This run uses the IHP SG13G2 PDK with a modified .lib file. The gates' delay, capacitance and power values were changed, so the results differ from those of the original IHP SG13G2. The other PDK files (.lef, .gds, wire RC) are unchanged.

==> src/rtl/turn_symbol_sequencer.sv <==
// Game-status sequencer for Tic-Tac-Toe: tracks turn, move count and outcome, and
// drives four registered symbol codes for the player-turn 7-segment digits.
module turn_symbol_sequencer #(
   parameter int BLINK_DIV = 25_000_000
) (
   input  logic       clk,
   input  logic       reset,
   input  logic       start,
   input  logic       move_done,
   input  logic       game_won,
   output logic       cur_player,
   output logic [3:0] move_count,
   output logic [3:0] sym3,
   output logic [3:0] sym2,
   output logic [3:0] sym1,
   output logic [3:0] sym0
);

   localparam int CW = (BLINK_DIV > 2) ? $clog2(BLINK_DIV) : 1;

   localparam logic [3:0] SYM_O     = 4'd0;
   localparam logic [3:0] SYM_X     = 4'd1;
   localparam logic [3:0] SYM_UNDER = 4'd2;
   localparam logic [3:0] SYM_BLANK = 4'd3;
   localparam logic [3:0] SYM_W     = 4'd4;
   localparam logic [3:0] SYM_I     = 4'd5;
   localparam logic [3:0] SYM_N     = 4'd6;

   typedef enum logic [1:0] {
      S_IDLE,
      S_PLAY,
      S_WIN,
      S_DRAW
   } state_t;

   state_t          r_state,     w_state_nxt;
   logic            r_player,    w_player_nxt;
   logic   [3:0]    r_count,     w_count_nxt;
   logic            r_winner,    w_winner_nxt;
   logic   [CW-1:0] r_blink_cnt, w_blink_cnt_nxt;
   logic            r_phase,     w_phase_nxt;
   logic            w_blink_clr;
   logic   [3:0]    w_blink_sym;
   logic   [3:0]    r_sym3, r_sym2, r_sym1, r_sym0;
   logic   [3:0]    w_sym3_nxt, w_sym2_nxt, w_sym1_nxt, w_sym0_nxt;

   // Game progression: start overrides everything, moves only count while playing.
   always_comb begin
      // NOTE: every combinational output gets a default first so no path infers a latch.
      w_state_nxt  = r_state;
      w_player_nxt = r_player;
      w_count_nxt  = r_count;
      w_winner_nxt = r_winner;
      if (start) begin
         w_state_nxt  = S_PLAY;
         w_player_nxt = 1'b0;
         w_count_nxt  = 4'd0;
      end else if (move_done && (r_state == S_PLAY)) begin
         if (game_won) begin
            w_state_nxt  = S_WIN;
            w_winner_nxt = r_player;
            w_count_nxt  = r_count + 4'd1;
         end else if (r_count == 4'd8) begin
            w_state_nxt = S_DRAW;
            w_count_nxt = 4'd9;
         end else begin
            w_player_nxt = ~r_player;
            w_count_nxt  = r_count + 4'd1;
         end
      end
   end

   // Blink timebase restarts whenever the display context changes.
   always_comb begin
      w_blink_clr     = start || (w_state_nxt != r_state);
      w_blink_cnt_nxt = r_blink_cnt + CW'(1);
      w_phase_nxt     = r_phase;
      if (w_blink_clr) begin
         w_blink_cnt_nxt = '0;
         w_phase_nxt     = 1'b0;
      end else if (r_blink_cnt == CW'(BLINK_DIV - 1)) begin
         w_blink_cnt_nxt = '0;
         w_phase_nxt     = ~r_phase;
      end
   end

   // Symbols are decoded from the next-cycle state so they change on the same edge.
   always_comb begin
      w_blink_sym = w_phase_nxt ? SYM_BLANK : SYM_UNDER;
      w_sym3_nxt  = SYM_BLANK;
      w_sym2_nxt  = SYM_BLANK;
      w_sym1_nxt  = SYM_BLANK;
      w_sym0_nxt  = SYM_BLANK;
      case (w_state_nxt)
         S_IDLE: w_sym3_nxt = w_blink_sym;
         S_PLAY: begin
            w_sym3_nxt = w_player_nxt ? SYM_X : SYM_O;
            w_sym0_nxt = w_blink_sym;
         end
         S_WIN: begin
            w_sym3_nxt = w_phase_nxt ? SYM_BLANK : (w_winner_nxt ? SYM_X : SYM_O);
            w_sym2_nxt = SYM_W;
            w_sym1_nxt = SYM_I;
            w_sym0_nxt = SYM_N;
         end
         S_DRAW: begin
            w_sym3_nxt = w_blink_sym;
            w_sym2_nxt = w_blink_sym;
            w_sym1_nxt = w_blink_sym;
            w_sym0_nxt = w_blink_sym;
         end
         default: ;
      endcase
   end

   always_ff @(posedge clk) begin
      // NOTE: sequential state uses non-blocking assignments so all registers update together.
      if (reset) begin
         r_state     <= S_IDLE;
         r_player    <= 1'b0;
         r_count     <= 4'd0;
         r_winner    <= 1'b0;
         r_blink_cnt <= '0;
         r_phase     <= 1'b0;
         r_sym3      <= SYM_BLANK;
         r_sym2      <= SYM_BLANK;
         r_sym1      <= SYM_BLANK;
         r_sym0      <= SYM_BLANK;
      end else begin
         r_state     <= w_state_nxt;
         r_player    <= w_player_nxt;
         r_count     <= w_count_nxt;
         r_winner    <= w_winner_nxt;
         r_blink_cnt <= w_blink_cnt_nxt;
         r_phase     <= w_phase_nxt;
         r_sym3      <= w_sym3_nxt;
         r_sym2      <= w_sym2_nxt;
         r_sym1      <= w_sym1_nxt;
         r_sym0      <= w_sym0_nxt;
      end
   end

   assign cur_player = r_player;
   assign move_count = r_count;
   assign sym3       = r_sym3;
   assign sym2       = r_sym2;
   assign sym1       = r_sym1;
   assign sym0       = r_sym0;

endmodule

==> config.mk <==
export PLATFORM = ihp-sg13g2
export DESIGN_NAME = turn_symbol_sequencer
export DESIGN_NICKNAME = d
export VERILOG_FILES = /design/src/rtl/turn_symbol_sequencer.sv
export SDC_FILE = /design/constraint.sdc
export NUM_CORES = 1
export LEC_CHECK = 0
export BUFFER_PORTS_ARGS = -buffer_cell sg13g2_buf_2
export CAP_MARGIN = 15
export CELL_PAD_IN_SITES_DETAIL_PLACEMENT = 1
export CELL_PAD_IN_SITES_GLOBAL_PLACEMENT = 1
export CORE_MARGIN = 22
export CORE_UTILIZATION = 40
export DETAILED_ROUTE_END_ITERATION = 6
export GPL_ROUTABILITY_DRIVEN = 0
export LIB_FILES = /design/modified/sg13g2_stdcell_typ_1p20V_25C.lib
export PLACE_DENSITY_LB_ADDON = 0.1
export SLEW_MARGIN = 20
export SYNTH_ARGS = -nofsm -noshare
export SYNTH_HDL_FRONTEND = slang
export SYNTH_SLANG_ARGS = --single-unit
==> constraint.sdc <==
create_clock -name clk -period 1.4 [get_ports clk]
set_input_delay 0.14 -clock clk [delete_from_list [all_inputs] [get_ports clk]]
set_output_delay 0.14 -clock clk [all_outputs]
set_load 0.05 [all_outputs]
==> ihp-sg13g2_excerpts/config.mk <==
# Some lines of ihp-sg13g2/config.mk
# A value set with ?= is a default, which the design's own settings replace.
export DONT_USE_CELLS += \
sg13g2_lgcp_1 \
sg13g2_sighold \
sg13g2_slgcp_1 \
sg13g2_dfrbp_2
export CORE_MARGIN ?= 17.5
export PLACE_DENSITY ?= 0.65
export MIN_ROUTING_LAYER    ?= Metal2
export MAX_ROUTING_LAYER    ?= Metal5
==> ihp-sg13g2_excerpts/tech.lef <==
# Some lines of ihp-sg13g2/lef/sg13g2_tech.lef
LAYER Metal1
  TYPE ROUTING ;
  DIRECTION HORIZONTAL ;
  PITCH 0.42 ;
  WIDTH 0.16 ;
END Metal1
LAYER Metal2
  TYPE ROUTING ;
  DIRECTION VERTICAL ;
  PITCH 0.48 ;
  WIDTH 0.20 ;
END Metal2
LAYER Metal3
  TYPE ROUTING ;
  DIRECTION HORIZONTAL ;
  PITCH 0.42 ;
  WIDTH 0.20 ;
END Metal3
LAYER Metal4
  TYPE ROUTING ;
  DIRECTION VERTICAL ;
  PITCH 0.48 ;
  WIDTH 0.20 ;
END Metal4
LAYER Metal5
  TYPE ROUTING ;
  DIRECTION HORIZONTAL ;
  PITCH 0.42 ;
  WIDTH 0.20 ;
END Metal5
# Some lines of ihp-sg13g2/lef/sg13g2_stdcell.lef
SITE CoreSite
  CLASS CORE ;
  SIZE 0.48 BY 3.78 ;
END CoreSite
==> ihp-sg13g2_excerpts/setRC.tcl <==
# Some lines of ihp-sg13g2/setRC.tcl
# Resistance in kohm and capacitance in pF, per um of wire. Final timing uses extracted values instead.
set_layer_rc -layer Metal2 -resistance 2.53519E-03 -capacitance 1.69121E-04
set_layer_rc -layer Metal3 -resistance 1.54329E-03 -capacitance 1.82832E-04
set_layer_rc -layer Metal4 -resistance 6.31424E-04 -capacitance 1.66454E-04
set_layer_rc -layer Metal5 -resistance 6.84051E-04 -capacitance 8.57431E-05
set_wire_rc -signal -resistance 2.07259E-03 -capacitance 1.73072E-04
set_wire_rc -clock -resistance 2.48603E-03 -capacitance 1.44812E-04
==> ihp-sg13g2_excerpts/modified/cells.lib <==
/* modified .lib: these are not the original PDK's values */
/* Excerpt of the modified library that the flow read. It holds, for a selection of cell families,
   the type with the most total area after synthesis of the first run. Some cells of the worst setup
   path after synthesis of the first run are included. Some of that path's arcs have their delay
   table, with only the index points near the path's slews and loads. The other tables are samples,
   cut to their first index points. Other cells, attributes and tables are omitted. */
/* /design/modified/sg13g2_stdcell_typ_1p20V_25C.lib (modified) */
library (sg13g2_stdcell_typ_1p20V_25C) {
  delay_model : table_lookup;
  capacitive_load_unit (1,pf);
  leakage_power_unit : "1pW";
  time_unit : "1ns";
  voltage_unit : "1V";
  nom_voltage : 1.2;
  power_lut_template (POWER_7x7ds1) {
    variable_1 : input_transition_time;
    variable_2 : total_output_net_capacitance;
  }
  lu_table_template (TIMING_DELAY_7x7ds1) {
    variable_1 : input_net_transition;
    variable_2 : total_output_net_capacitance;
  }
  power_lut_template (passive_POWER_7x1ds1) {
    variable_1 : input_transition_time;
  }
  cell (sg13g2_a21oi_1) {
    area : 9.072;
    cell_leakage_power : 218.651;
    pin (Y) {
      direction : "output";
      function : "!((A1*A2)+B1)";
      timing () {
        related_pin : "A2";
        timing_sense : negative_unate;
        timing_type : combinational;
        cell_rise (TIMING_DELAY_7x7ds1) {
          index_1 ("0.0186, 0.0966");
          index_2 ("0.001, 0.0234");
          values ( \
            "0.0500004, 0.16967", \
            "0.0756433, 0.19987" \
          );
        }
      }
    }
    pin (A1) {
      direction : "input";
      capacitance : 0.00434004;
    }
    pin (A2) {
      direction : "input";
      capacitance : 0.00439127;
    }
    pin (B1) {
      direction : "input";
      capacitance : 0.00414474;
    }
  }
  cell (sg13g2_and2_1) {
    area : 9.072;
    cell_leakage_power : 227.056;
    pin (X) {
      direction : "output";
      function : "(A*B)";
      timing () {
        related_pin : "A";
        timing_sense : positive_unate;
        timing_type : combinational;
        cell_rise (TIMING_DELAY_7x7ds1) {
          index_1 ("0.0186, 0.0966, 0.174");
          index_2 ("0.001, 0.0234, 0.039");
          values ( \
            "0.0570158, 0.116171, 0.153755", \
            "0.084699, 0.144691, 0.18221", \
            "0.102865, 0.163568, 0.201281" \
          );
        }
      }
    }
    pin (A) {
      direction : "input";
      capacitance : 0.00363586;
    }
    pin (B) {
      direction : "input";
      capacitance : 0.00362665;
    }
  }
  cell (sg13g2_buf_1) {
    area : 7.2576;
    cell_leakage_power : 126.865;
    pin (X) {
      direction : "output";
      function : "A";
    }
    pin (A) {
      direction : "input";
      capacitance : 0.00330455;
    }
  }
  cell (sg13g2_buf_2) {
    area : 9.072;
    pin (X) {
      direction : "output";
      function : "A";
      timing () {
        related_pin : "A";
        timing_sense : positive_unate;
        timing_type : combinational;
        cell_fall (TIMING_DELAY_7x7ds1) {
          index_1 ("0.0186, 0.0966, 0.174, 0.3294");
          index_2 ("0.001, 0.0468");
          values ( \
            "0.0390705, 0.0784435", \
            "0.0622904, 0.102495", \
            "0.0775565, 0.11898", \
            "0.0990938, 0.143563" \
          );
        }
      }
    }
    pin (A) {
      direction : "input";
      capacitance : 0.00382412;
    }
  }
  cell (sg13g2_dfrbpq_1) {
    area : 48.9888;
    cell_leakage_power : 551.357;
    pin (Q) {
      direction : "output";
      function : "IQ";
      timing () {
        related_pin : "CLK";
        timing_sense : non_unate;
        timing_type : rising_edge;
        cell_rise (TIMING_DELAY_7x7ds1) {
          index_1 ("0.0186, 0.0966");
          index_2 ("0.0648, 0.108");
          values ( \
            "0.340109, 0.460847", \
            "0.378392, 0.49921" \
          );
        }
      }
    }
    pin (CLK) {
      direction : "input";
      capacitance : 0.00384986;
      internal_power () {
        rise_power (passive_POWER_7x1ds1) {
          index_1 ("0.0186, 0.0966, 0.174");
          values ( \
            "0.0133666, 0.0128992, 0.0129311" \
          );
        }
      }
    }
    pin (D) {
      direction : "input";
      capacitance : 0.00197327;
    }
    pin (RESET_B) {
      direction : "input";
      capacitance : 0.00707046;
    }
    ff (IQ,IQN) {
      clear : "RESET_B'";
      clocked_on : "CLK";
      next_state : "D";
    }
  }
  cell (sg13g2_inv_1) {
    area : 5.4432;
    cell_leakage_power : 68.0435;
    pin (Y) {
      direction : "output";
      function : "!(A)";
      timing () {
        related_pin : "A";
        timing_sense : negative_unate;
        timing_type : combinational;
        cell_rise (TIMING_DELAY_7x7ds1) {
          index_1 ("0.0186, 0.0966, 0.174");
          index_2 ("0.001, 0.0234, 0.039");
          values ( \
            "0.0191252, 0.0789541, 0.119167", \
            "0.0370451, 0.118462, 0.160278", \
            "0.0459971, 0.149758, 0.19645" \
          );
        }
      }
    }
    pin (A) {
      direction : "input";
      capacitance : 0.00286745;
    }
  }
  cell (sg13g2_mux2_1) {
    area : 18.144;
    cell_leakage_power : 487.751;
    pin (X) {
      direction : "output";
      function : "(!S*A0)+(S*A1)";
      timing () {
        related_pin : "A0";
        timing_sense : positive_unate;
        timing_type : combinational;
        cell_rise (TIMING_DELAY_7x7ds1) {
          index_1 ("0.0186, 0.0966, 0.174");
          index_2 ("0.001, 0.0234, 0.039");
          values ( \
            "0.0536561, 0.101618, 0.131766", \
            "0.0777754, 0.125964, 0.156177", \
            "0.0941884, 0.142983, 0.173293" \
          );
        }
      }
    }
    pin (A0) {
      direction : "input";
      capacitance : 0.00300299;
    }
    pin (A1) {
      direction : "input";
      capacitance : 0.00311538;
    }
    pin (S) {
      direction : "input";
      capacitance : 0.00545433;
    }
  }
  cell (sg13g2_nand2b_1) {
    area : 9.072;
    pin (Y) {
      direction : "output";
      function : "!(!A_N*B)";
      timing () {
        related_pin : "A_N";
        timing_sense : positive_unate;
        timing_type : combinational;
        cell_fall (TIMING_DELAY_7x7ds1) {
          index_1 ("0.0966, 0.174");
          index_2 ("0.001, 0.0234");
          values ( \
            "0.0806294, 0.162764", \
            "0.097614, 0.180001" \
          );
        }
      }
    }
    pin (A_N) {
      direction : "input";
      capacitance : 0.0027803;
    }
    pin (B) {
      direction : "input";
      capacitance : 0.00375146;
    }
  }
  cell (sg13g2_nand4_1) {
    area : 10.8864;
    cell_leakage_power : 127.285;
    pin (Y) {
      direction : "output";
      function : "!(A*B*C*D)";
    }
    pin (A) {
      direction : "input";
      capacitance : 0.00356008;
    }
    pin (B) {
      direction : "input";
      capacitance : 0.00373282;
    }
    pin (C) {
      direction : "input";
      capacitance : 0.00375605;
    }
    pin (D) {
      direction : "input";
      capacitance : 0.00371918;
    }
  }
  cell (sg13g2_nor2_1) {
    area : 7.2576;
    cell_leakage_power : 101.996;
    pin (Y) {
      direction : "output";
      function : "!(A+B)";
      timing () {
        related_pin : "A";
        timing_sense : negative_unate;
        timing_type : combinational;
        cell_rise (TIMING_DELAY_7x7ds1) {
          index_1 ("0.0186, 0.0966");
          index_2 ("0.001, 0.0234");
          values ( \
            "0.0281051, 0.115854", \
            "0.0439591, 0.136707" \
          );
        }
      }
      internal_power () {
        related_pin : "B";
        rise_power (POWER_7x7ds1) {
          index_1 ("0.0186, 0.0966");
          index_2 ("0.001, 0.0234, 0.039");
          values ( \
            "0.00276967, 0.00328771, 0.00329082", \
            "0.00266624, 0.00297364, 0.00301768" \
          );
        }
      }
    }
    pin (A) {
      direction : "input";
      capacitance : 0.00398329;
    }
    pin (B) {
      direction : "input";
      capacitance : 0.00382397;
    }
  }
  cell (sg13g2_o21ai_1) {
    area : 9.072;
    cell_leakage_power : 265.944;
    pin (Y) {
      direction : "output";
      function : "!((A1+A2)*B1)";
      timing () {
        related_pin : "A2";
        timing_sense : negative_unate;
        timing_type : combinational;
        cell_fall (TIMING_DELAY_7x7ds1) {
          index_1 ("0.174, 0.3294");
          index_2 ("0.001, 0.0234, 0.039");
          values ( \
            "0.0587116, 0.154169, 0.207285", \
            "0.0704354, 0.190483, 0.249995" \
          );
        }
      }
    }
    pin (A1) {
      direction : "input";
      capacitance : 0.00505732;
    }
    pin (A2) {
      direction : "input";
      capacitance : 0.0050109;
    }
    pin (B1) {
      direction : "input";
      capacitance : 0.00481445;
    }
  }
  cell (sg13g2_or2_1) {
    area : 9.072;
    cell_leakage_power : 234.386;
    pin (X) {
      direction : "output";
      function : "(A+B)";
      timing () {
        related_pin : "A";
        timing_sense : positive_unate;
        timing_type : combinational;
        cell_rise (TIMING_DELAY_7x7ds1) {
          index_1 ("0.0186, 0.0966, 0.174");
          index_2 ("0.001, 0.0234");
          values ( \
            "0.0512937, 0.11133", \
            "0.0851127, 0.145625", \
            "0.106922, 0.168226" \
          );
        }
      }
    }
    pin (A) {
      direction : "input";
      capacitance : 0.00333281;
    }
    pin (B) {
      direction : "input";
      capacitance : 0.00310111;
    }
  }
  cell (sg13g2_tiehi) {
    area : 7.2576;
    cell_leakage_power : 106.842;
    pin (L_HI) {
      direction : "output";
      function : "1";
    }
  }
  cell (sg13g2_xor2_1) {
    area : 14.5152;
    cell_leakage_power : 290.163;
    pin (X) {
      direction : "output";
      function : "(A^B)";
      timing () {
        related_pin : "A";
        timing_sense : non_unate;
        timing_type : combinational;
        cell_rise (TIMING_DELAY_7x7ds1) {
          index_1 ("0.0186, 0.0966");
          index_2 ("0.001, 0.0234");
          values ( \
            "0.038172, 0.123934", \
            "0.0567707, 0.145449" \
          );
        }
      }
      internal_power () {
        related_pin : "B";
        rise_power (POWER_7x7ds1) {
          index_1 ("0.0186, 0.0966");
          index_2 ("0.001, 0.0234");
          values ( \
            "0.00675361, 0.00635567", \
            "0.00609129, 0.00603853" \
          );
        }
      }
    }
    pin (A) {
      direction : "input";
      capacitance : 0.00626234;
    }
    pin (B) {
      direction : "input";
      capacitance : 0.00559781;
    }
  }
}
Results with the modified .lib:
== The excerpt's cells in the synthesized netlist of the first run ==
Instances and area
  dfrbpq_1: count 42, area 2057.5 µm²
  nor2_1: count 39, area 283.0 µm²
  xor2_1: count 19, area 275.8 µm²
  nand4_1: count 13, area 141.5 µm²
  and2_1: count 11, area 99.8 µm²
  buf_1: count 12, area 87.1 µm²
  a21oi_1: count 8, area 72.6 µm²
  mux2_1: count 4, area 72.6 µm²
  inv_1: count 9, area 49.0 µm²
  nand2b_1: count 5, area 45.4 µm²
  o21ai_1: count 4, area 36.3 µm²
  or2_1: count 3, area 27.2 µm²
  buf_2: count 2, area 18.1 µm²
  tiehi: count 1, area 7.3 µm²
  types not in the excerpt (16): count 58, area 611.4 µm²
  all cells: count 230, area 3884.6 µm²

== Slew, load and delay along the worst setup path after synthesis of the first run ==
No wires, ideal clock.
Start of the path
  path kind: reg-to-reg
  launch clock arrival: 0.0000 ns
Arc by arc
  dfrbpq_1: timing arc CLK to Q, transitions rise to rise, input transition 0.0000 ns, fanout 6, load capacitance 0.0710 pF, arc delay 0.3482 ns, arrival at the output 0.3482 ns
  nor2_1: timing arc A to Y, transitions rise to fall, input transition 0.2966 ns, fanout 1, load capacitance 0.0043 pF, arc delay 0.0670 ns, arrival at the output 0.4152 ns
  a21oi_1: timing arc A2 to Y, transitions fall to rise, input transition 0.0473 ns, fanout 5, load capacitance 0.0211 pF, arc delay 0.1683 ns, arrival at the output 0.5835 ns
  o21ai_1: timing arc A2 to Y, transitions rise to fall, input transition 0.1814 ns, fanout 5, load capacitance 0.0181 pF, arc delay 0.1332 ns, arrival at the output 0.7167 ns
  nand2b_1: timing arc A_N to Y, transitions fall to fall, input transition 0.1008 ns, fanout 5, load capacitance 0.0196 pF, arc delay 0.1498 ns, arrival at the output 0.8664 ns
  buf_2: timing arc A to X, transitions fall to fall, input transition 0.1082 ns, fanout 10, load capacitance 0.0402 pF, arc delay 0.0991 ns, arrival at the output 0.9656 ns
  nor2_1: timing arc A to Y, transitions fall to rise, input transition 0.0472 ns, fanout 1, load capacitance 0.0020 pF, arc delay 0.0377 ns, arrival at the output 1.0033 ns
At the end point
  data arrival time: 1.0033 ns
  data required time: 1.2809 ns
  slack: 0.2776 ns

Results with the modified .lib:
==> flow_metrics.env, run 1 <==
export IMPL_cts_hold_buf=0
export IMPL_grt_pass1_vias=1729
export IMPL_maxSlewHeadroom=0.9106
export IMPL_drt_iter0_drc=72
export IMPL_vdd_drop_max_v=0.003085
export IMPL_skew_ns=0.003591
export IMPL_clkTransAtPathRegs_ns=0.03
export IMPL_htree_levels=3
export IMPL_antenna_cells=0
export IMPL_path_buf_inv=2
export IMPL_holdCritPathClass="in2reg"
export IMPL_cts_setup_buffers=0
export IMPL_clock_path_buffers=2
export IMPL_finalNonFillerCells=306
export IMPL_synth_area_per_cell_um2=16.89
export IMPL_setup_violations=0
export IMPL_drv_slew=0
export IMPL_crit_chain="nand4_1, nor3_2, buf_1, buf_1, nand4_1, xor2_1, nor2_1"
export IMPL_synth_mux_area_frac=0.01868
export IMPL_netSwitchingPower_uw=457.6
export IMPL_path_class="reg2reg"
export IMPL_required_ns=1.43
export IMPL_track_usage=0.04708
export IMPL_drc=0
export IMPL_rsz0062_at_grt="false"
export IMPL_min_period_over_period=0.8177
export IMPL_start_util=0.4178
export IMPL_fin_setup_tns_ns=0
export IMPL_critPathArrivalTime_ns=1.18
export IMPL_ys_seq_elements=42
export IMPL_crit_fanout=8
export IMPL_hold_viol_final=0
export IMPL_core_area_um2=9299
export IMPL_area_growth_pct=16.95
export IMPL_antenna_found_initial=0
export IMPL_ys_types=30
export IMPL_ios=26
export IMPL_syn_inst=230
export IMPL_leakagePower_uw=0.4987
export IMPL_die_area_um2=20320
export IMPL_synth_top_flop_cell="dfrbpq_1"
export IMPL_wl_metal3_mm=2.824
export IMPL_grt_busiest_layer="Metal2"
export IMPL_cts_resized=0
export IMPL_tap_cells=0
export IMPL_routed_wl_mm=6.377
export IMPL_hpwl_mm=4.972
export IMPL_vias=1544
export IMPL_max_cap_violations=0
export IMPL_grt_pass1_wl_mm=10.47
export IMPL_clk_latency_ns=0.15
export IMPL_synth_xor_area_share=0.1046
export IMPL_syn_cell_area_um2=3885
export IMPL_slowest_delay_ns=0.25
export IMPL_finalCriticalPeriod_ns=1.145
export IMPL_switching_share=0.1686
export IMPL_dr_pass1_iters=4
export IMPL_placed_cells=291
export IMPL_wl_per_cell_um=20.84
export IMPL_final_area_um2=4543
export IMPL_endpoint_kind="flip-flop"
export IMPL_crit_slowest_cell="dfrbpq_1"
export IMPL_crit_path_start_kind="flip-flop"
export IMPL_synth_comb_area_leader="simple AND/OR/NAND/NOR gates"
export IMPL_clockRootBuffer="buf_4"
export IMPL_via_per_inst=5.046
export IMPL_metal4_length_um=0
export IMPL_global_route_usage_metal3=0.07203
export IMPL_wl_metal2_mm=3.553
export IMPL_overflow=0
export IMPL_p_int_uw=2256
export IMPL_synthSimpleGateAreaFrac=0.2662
export IMPL_fmax_mhz=873.6
export IMPL_port_buffers=19
export IMPL_worst_slew_pin_transition_ns=0.2242
export IMPL_multiInputGateArea_um2=1658
export IMPL_die_h_um=142.5
export IMPL_crit_family="simple AND/OR/NAND/NOR gates"
export IMPL_power_share_clock=0.228
export IMPL_drive_gt1_frac=0.1209
export IMPL_drv_fanout=0
export IMPL_fillerInstances=647
export IMPL_cts_sinks=42
export IMPL_final_nets=307
export IMPL_num_rows=25
export IMPL_placed_area_um2=4358
export IMPL_use_metal2=0.1227
export IMPL_status="complete, no violations"
export IMPL_cts_made_buffers=9
export IMPL_seqPwrFrac=0.727
export IMPL_totalPowerFinal_uw=2714
export IMPL_fp_dieW_um=142.5
export IMPL_ant_nets=0
export IMPL_cts_tree="done"
export IMPL_synth_compound_area_share=0.03736
export IMPL_seqCellArea_um2=2058
export IMPL_grt_max_degree=9
export IMPL_pwr_share_comb=0.044
export IMPL_seq_area_frac_synth=0.5297
export IMPL_yosysWarningCount=1
export IMPL_gr_usage_metal4=0
export IMPL_cellPowerDensity_nw_per_um2=597.4
[layout make-up]
type                            instances  area share
Clock buffer                           15     0.04073
Tie cell                               48     0.07668
Inverter                                9     0.01078
Sequential cell                        42      0.4529
Timing Repair Buffer                   29     0.05391
Multi-Input combinational cell        163      0.3650
[metal layers]
layer	part of all wire	vias up
Metal5	0	-
Metal3	0.44	0
Metal4	0	0
Metal1	-	887
Metal2	0.56	657
[through the flow]
stage,hold WS [ns],utilization,setup slack [ns]
after floorplan,0.1927,-,0.2776
after global placement,0.2625,0.4687,0.2828
after detailed placement,0.2633,0.4687,0.2482
after CTS,0.09585,0.4886,0.2331
after global routing,0.09932,0.4886,0.1366
final,0.1068,0.4886,0.2553
[sequential cells by signal, summed over array words and instances, names as in the netlist, 2 cells and up]
signal       count
r_blink_cnt     25
sym2             3
r_state          2
sym3             2
move_count       4
sym0             2
[power by group through the flow]
stage / Sequential (µW) / Combinational [µW] / Clock [µW]
final: 1970 / 121 / 620
after global routing: 1970 / 135 / 685
after CTS: 1970 / 120 / 649
after detailed placement: 1990 / 120 / 0
after global placement: 1990 / 119 / 0
after floorplan: 2010 / 77.1 / 0
[cells in the final DEF, fill, tap and decap left out, drive strengths merged]
master   n
and2    11
buf     44
a21oi    8
nand3b   2
a21o     2
dfrbpq  42
a22oi    1
nand4   13
mux2     4
nand3    9
nand2b   5
tiehi   43
and3     1
inv      9
or3      2
nor2b    3
nand2   15
tielo    5
nor4     2
or2      3
nor2    39
o21ai    4
xnor2    9
and4     2
nor3     8
xor2    19
or4      1
[final timing paths]
check,start,endpoint,slack [ns],cells after the start
worst max-delay path,r_blink_cnt[0]$_SDFF_PP0_,r_blink_cnt[13]$_SDFF_PP0_,0.26,7
worst min register to register,r_blink_cnt[8]$_SDFF_PP0_,r_blink_cnt[8]$_SDFF_PP0_,0.30,2
worst max register to register,r_blink_cnt[0]$_SDFF_PP0_,r_blink_cnt[13]$_SDFF_PP0_,0.26,7
worst min-delay path,reset,r_state[0]$_SDFF_PP0_,0.11,2
[synthesized netlist by cell type (all sizes together) (4+ instances only)]
| library cell | number | area share |
|---|---|---|
| nand2 | 15 | 0.028 |
| nand3 | 9 | 0.021 |
| xnor2 | 9 | 0.034 |
| mux2 | 4 | 0.019 |
| o21ai | 4 | 0.0093 |
| a21oi | 8 | 0.019 |
| nor2 | 39 | 0.073 |
| and2 | 11 | 0.026 |
| dfrbpq | 42 | 0.53 |
| nand4 | 13 | 0.036 |
| xor2 | 19 | 0.071 |
| buf | 14 | 0.027 |
| nor3 | 8 | 0.022 |
| nand2b | 5 | 0.012 |
| inv | 9 | 0.013 |
[cells by family after synthesis]
kind of cell              count (synthesis)
muxes                                     4
AOI/OAI and AO/OA                        15
DFF                                      42
xor gates and xnor gates                 28
buffers and inverters                    23
other                                     2
and+or+nand+nor                         116
Power figures use the tool's default switching activity.
==> run 2: changes to the inputs <==
--- a/config.mk
+++ b/config.mk
@@ -5,6 +5,7 @@
 export SDC_FILE = /design/constraint.sdc
 export NUM_CORES = 1
 export LEC_CHECK = 0
+export ABC_AREA = 1
 export BUFFER_PORTS_ARGS = -buffer_cell sg13g2_buf_2
 export CAP_MARGIN = 15
 export CELL_PAD_IN_SITES_DETAIL_PLACEMENT = 1
==> constraint.sdc (replaced) <==
create_clock -name clk -period 1.1 [get_ports clk]
set_input_delay 0.11 -clock clk [delete_from_list [all_inputs] [get_ports clk]]
set_output_delay 0.11 -clock clk [all_outputs]
set_load 0.05 [all_outputs]
Results with the modified .lib:
==> flow_metrics.env, run 2 <==
export IMPL_min_period_over_period=1.056
export IMPL_finalWorstSetupSlack_ns=-0.06206
export IMPL_vdd_drop_max_v=0.005435
export IMPL_layout_commonest_cell="tiehi"
export IMPL_finalNonFillerCells=332
export IMPL_cellPowerDensity_nw_per_um2=742.5
export IMPL_clk_latency_ns=0.15
export IMPL_fmax_mhz=860.5
export IMPL_netSwitchingPower_uw=563.8
export IMPL_placed_cells=308
export IMPL_dr_pass1_iters=4
export IMPL_die_h_um=138.0
export IMPL_p_int_uw=2875
export IMPL_ios=26
export IMPL_crit_fanout=3
export IMPL_yosysWarningCount=1
export IMPL_wl_metal3_mm=2.396
export IMPL_power_share_clock=0.226
export IMPL_core_area_um2=8491
export IMPL_max_cap_violations=0
export IMPL_critPathArrivalTime_ns=1.20
export IMPL_port_buffers=19
export IMPL_synthTopCellsByCount="nor2_1 (46), dfrbpq_1 (42), nor3_1 (31)"
export IMPL_hold_viol_final=0
export IMPL_wl_per_cell_um=19.17
export IMPL_wl_metal2_mm=3.913
export IMPL_cts_made_buffers=9
export IMPL_drv_slew=0
export IMPL_highest_layer="Metal4"
export IMPL_endpoint_kind="flip-flop"
export IMPL_synth_area_leader_cell="dfrbpq_1"
export IMPL_rsz0062_at_grt="true"
export IMPL_totalPowerFinal_uw=3439
export IMPL_clockRootBuffer="buf_4"
export IMPL_hpwl_mm=4.845
export IMPL_synth_top_area_frac=0.5824
export IMPL_num_rows=24
export IMPL_regMostFlops="r_blink_cnt"
export IMPL_tap_cells=0
export IMPL_fin_util=0.5455
export IMPL_ys_seq_elements=42
export IMPL_switching_share=0.1639
export IMPL_final_cell_mix="tiehi (43), nor2_1 (41), dfrbpq_1 (39)"
export IMPL_r2r_end="r_blink_cnt[22]$_SDFF_PP0_"
export IMPL_setup_violations=11
export IMPL_status="finished with violations"
export IMPL_r2r_start="r_blink_cnt[1]$_SDFF_PP0_"
export IMPL_drt_iter0_drc=48
export IMPL_yosysMostFrequentCell="nor2_1"
export IMPL_start_util=0.4160
export IMPL_htree_levels=3
export IMPL_leakagePower_uw=0.3726
export IMPL_syn_inst=220
export IMPL_die_area_um2=19040
export IMPL_grt_max_degree=9
export IMPL_clkTransAtPathRegs_ns=0.03
export IMPL_track_usage=0.04744
export IMPL_largest_reg_flops=25
export IMPL_maxSlewHeadroom=0.8651
export IMPL_drv_fanout=0
export IMPL_seq_area_frac_synth=0.5824
export IMPL_clock_path_buffers=2
export IMPL_whs_path_depth=4
export IMPL_grt_pass1_wl_mm=10.19
export IMPL_min_from="reset"
export IMPL_routed_wl_mm=6.363
export IMPL_fp_dieW_um=138.0
export IMPL_crit_path_start_kind="flip-flop"
export IMPL_finalCriticalPeriod_ns=1.162
export IMPL_antenna_cells=0
export IMPL_synth_top_flop_cell="dfrbpq_1"
export IMPL_vias=1593
export IMPL_seqPwrFrac=0.730
export IMPL_ys_types=22
export IMPL_drive_gt1_frac=0.2349
export IMPL_syn_cell_area_um2=3533
export IMPL_worst_slew_pin_transition_ns=0.3382
export IMPL_antenna_found_initial=0
export IMPL_cts_sinks=42
export IMPL_pwr_share_comb=0.044
export IMPL_ant_nets=0
export IMPL_metal4_length_um=52
export IMPL_cts_hold_buf=0
export IMPL_hold_path_end="r_blink_cnt[24]$_SDFF_PP0_"
export IMPL_required_ns=1.13
export IMPL_r2r_setup_slack_ns=-0.06
export IMPL_path_class="reg2reg"
export IMPL_skew_ns=0.002591
export IMPL_violations="negative setup slack"
export IMPL_area_growth_pct=31.12
export IMPL_drc=0
export IMPL_final_nets=333
export IMPL_holdCritPathClass="in2reg"
export IMPL_grt_pass1_vias=1699
export IMPL_cts_tree="done"
export IMPL_via_per_inst=4.798
export IMPL_synthTopCellsByArea="dfrbpq_1 (58%), nor2_1 (9.5%), nor3_1 (8.0%)"
export IMPL_dp_slack_ns=-0.08836
export IMPL_overflow=0
export IMPL_ff2ff_path_depth=11
export IMPL_synth_area_per_cell_um2=16.06
-- run 2: changes by cell type after synthesis, sizes merged, moves of 4 or more --
cell   before  now
and2       11    3
inv         9   29
mux2        4    0
nand2      15    8
nand4      13    4
nor2       39   46
nor2b       3    8
nor3        8   35
xnor2       9    2
xor2       19    2
-- run 2: worst max-delay path, cell delays in order, from the launching register on --
cell and delay, ns:
dfrbpq_2 0.19, nand2_2 0.06, nor3_2 0.06, nand3_1 0.11
nor3_2 0.07, nand3_1 0.11, nor3_2 0.11, nand2_2 0.07
buf_2 0.07, nor3_2 0.07, and2_1 0.10, nor3_2 0.02
-- run 2: layout make-up --
cell class / count / area, µm²
repair buffers: 62 / 513.5
tie cells: 48 / 348.4
multi-input cells: 136 / 1348
clock buffers: 15 / 185.1
inverters: 29 / 174.2
flip-flops and latches: 42 / 2063
fillers: 616 / 3859
-- run 2: how the worst max path moves through the flow --
stage | startpoint | to | slack [ns] | depth (start not counted)
2_1_floorplan | r_blink_cnt[1]$_SDFF_PP0_ | r_blink_cnt[24]$_SDFF_PP0_ | -0.22 | 10
3_3_place_gp | r_blink_cnt[1]$_SDFF_PP0_ | sym3[0]$_SDFF_PP1_ | -0.03 | 10
3_5_place_dp | r_blink_cnt[2]$_SDFF_PP0_ | r_blink_cnt[22]$_SDFF_PP0_ | -0.09 | 11
4_1_cts | r_blink_cnt[1]$_SDFF_PP0_ | r_blink_cnt[24]$_SDFF_PP0_ | -0.08 | 11
5_1_grt | r_blink_cnt[1]$_SDFF_PP0_ | r_blink_cnt[24]$_SDFF_PP0_ | -0.15 | 11
6_report | r_blink_cnt[1]$_SDFF_PP0_ | r_blink_cnt[22]$_SDFF_PP0_ | -0.06 | 11
-- run 2: power groups by stage --
stage	clock, µW	sequential [µW]	combinational [µW]
CTS	811	2510	146
global placement	0	2530	144
detailed placement	0	2530	145
floorplan	0	2550	91.7
finish	778	2510	150
global route	870	2510	165
-- run 2: what timing repair did --
item,in CTS,in global routing
setup buffers,2,8
pin swaps,2,7
resized for setup,14,20
endpoints found under the setup margin,15,20
-- run 2: metal layers --
layer | up-vias | track usage
Metal5 | - | 0
Metal4 | 0 | 0
Metal3 | 10 | 0.06595
Metal2 | 676 | 0.1324
Metal1 | 907 | -
-- run 2: cells by family after synthesis --
logic type | synth area share
compound gates | 0.02825
xor+xnor | 0.01644
buf+inv | 0.06728
flops | 0.5824
other cells | 0.004109
simple gates | 0.3015
-- run 2: stage by stage --
step	TNS, ns	instance area [µm²]	hold slack (ns)
3_3_place_gp	-0.09269	4237	0.2717
3_5_place_dp	-0.6280	4237	0.2782
4_1_cts	-0.6702	4502	0.1668
5_1_grt	-1.717	4632	0.1664
2_1_floorplan	-1.880	3876	0.1575
6_report	-0.4164	4632	0.1726
==> run 3: changes to the inputs <==
--- a/config.mk
+++ b/config.mk
@@ -15,7 +15,7 @@
 export DETAILED_ROUTE_END_ITERATION = 6
 export GPL_ROUTABILITY_DRIVEN = 0
 export LIB_FILES = /design/modified/sg13g2_stdcell_typ_1p20V_25C.lib
-export PLACE_DENSITY_LB_ADDON = 0.1
+export PLACE_DENSITY = 0.78
 export SLEW_MARGIN = 20
 export SYNTH_ARGS = -nofsm -noshare
 export SYNTH_HDL_FRONTEND = slang
Results with the modified .lib:
==> flow_metrics.env, run 3 (synthesis results as in run 2) <==
export IMPL_clkTransAtPathRegs_ns=0.04
export IMPL_crit_path_start_kind="flip-flop"
export IMPL_die_area_um2=19040
export IMPL_final_nets=335
export IMPL_cts_tree="done"
export IMPL_placed_area_um2=4249
export IMPL_rsz0062_at_grt="true"
export IMPL_vdd_drop_max_v=0.01047
export IMPL_final_cell_mix="nor2_1 (43), tiehi (43), dfrbpq_1 (37)"
export IMPL_area_growth_pct=29.99
export IMPL_holdCritPathClass="in2reg"
export IMPL_vias=1609
export IMPL_finalWorstSetupSlack_ns=-0.05270
export IMPL_seqCellArea_um2=2067
export IMPL_fillerInstances=600
export IMPL_ant_nets=0
export IMPL_largest_reg_flops=25
export IMPL_metal4_length_um=78
export IMPL_drv_slew=0
export IMPL_drive_gt1_frac=0.2066
export IMPL_worst_slew_pin_transition_ns=0.3787
export IMPL_routed_wl_mm=6.281
export IMPL_core_area_um2=8491
export IMPL_drv_fanout=0
export IMPL_overflow=0
export IMPL_hold_viol_final=0
export IMPL_ff2ff_path_depth=11
export IMPL_htree_levels=3
export IMPL_endpoint_kind="flip-flop"
export IMPL_required_ns=1.13
export IMPL_critPathArrivalTime_ns=1.18
export IMPL_skew_ns=0.004637
export IMPL_placed_cells=310
export IMPL_num_rows=24
export IMPL_leakagePower_uw=0.3799
export IMPL_ios=26
export IMPL_cellPowerDensity_nw_per_um2=751.3
export IMPL_die_h_um=138.0
export IMPL_dr_pass1_iters=4
export IMPL_wl_per_cell_um=18.81
export IMPL_status="finished with violations"
export IMPL_path_class="reg2reg"
export IMPL_hpwl_mm=4.763
export IMPL_regMostFlops="r_blink_cnt"
export IMPL_grt_pass1_vias=1726
export IMPL_grt_pass1_wl_mm=10.17
export IMPL_clk_latency_ns=0.15
export IMPL_via_per_inst=4.817
export IMPL_grt_busiest_layer="Metal2"
export IMPL_whs_path_depth=3
export IMPL_cts_made_buffers=9
export IMPL_crit_fanout=6
export IMPL_port_buffers=19
export IMPL_gr_usage_metal4=0
export IMPL_fp_dieW_um=138.0
export IMPL_drt_iter0_drc=50
export IMPL_wl_metal3_mm=2.369
export IMPL_maxSlewHeadroom=0.8490
export IMPL_use_metal2=0.1346
export IMPL_track_usage=0.04755
export IMPL_max_cap_violations=0
export IMPL_fmax_mhz=867.5
export IMPL_setup_violations=11
export IMPL_violations="negative setup slack"
export IMPL_clockRootBuffer="buf_4"
export IMPL_finalCriticalPeriod_ns=1.153
export IMPL_grt_max_degree=9
export IMPL_cts_sinks=42
export IMPL_tap_cells=0
export IMPL_fin_util=0.5408
export IMPL_antenna_cells=0
export IMPL_totalPowerFinal_uw=3450
export IMPL_dp_slack_ns=-0.05966
export IMPL_multiInputGateArea_um2=1290
export IMPL_finalNonFillerCells=334
export IMPL_clock_path_buffers=2
export IMPL_final_area_um2=4592
export IMPL_min_period_over_period=1.048
export IMPL_wl_metal2_mm=3.834
export IMPL_antenna_found_initial=0
export IMPL_drc=0
export IMPL_start_util=0.4160
export IMPL_global_route_usage_metal3=0.06467
run 3: area by class of cell:
type	instances	share of cell area
tie cells	48	0.07586
repair buffers	64	0.1162
inverters	29	0.03674
clock buffers	15	0.04030
multi-input cells	136	0.2809
flip-flops and latches	42	0.4500
run 3: stage by stage:
| step | hold slack [ns] | TNS (ns) |
|---|---|---|
| global route | 0.1755 | -1.933 |
| detailed placement | 0.2771 | -0.4229 |
| CTS | 0.1747 | -0.3421 |
| floorplan | 0.1575 | -1.880 |
| finish | 0.1781 | -0.3624 |
| global placement | 0.2724 | -0.07804 |
run 3: where the power goes:
group,internal [µW],switching (µW)
clock network,339,450
registers,2510,5.87
logic,31.5,118
run 3: per-layer routing:
layer   share of wire  vias up
Metal5              0        -
Metal2           0.61      677
Metal4          0.012        0
Metal1              -      914
Metal3           0.38       18
run 3: timing repair:
action	in CTS	in global routing
gates resized for setup	12	10
cloned	0	0
pin swaps	7	7
endpoints found under the setup margin	15	31
hold buffers	0	0
setup buffers	4	5
run 3: worst paths after layout:
check                                   from  slack (ns)                          to
setup / recovery   r_blink_cnt[1]$_SDFF_PP0_       -0.05  r_blink_cnt[21]$_SDFF_PP0_
hold / removal                         reset        0.18         r_winner$_SDFF_PP0_
setup reg to reg   r_blink_cnt[1]$_SDFF_PP0_       -0.05  r_blink_cnt[21]$_SDFF_PP0_
hold reg to reg   r_blink_cnt[13]$_SDFF_PP0_        0.28  r_blink_cnt[13]$_SDFF_PP0_
run 3: worst max-delay path, stage by stage (launching register included):
cell	delay [ns]
dfrbpq_2	0.19
nand2_2	0.06
nor3_2	0.06
nand3_1	0.11
nor3_2	0.07
nand3_1	0.11
nor3_2	0.10
nand3_1	0.09
buf_4	0.08
nor3_2	0.06
nor2_1	0.04
nor3_1	0.05
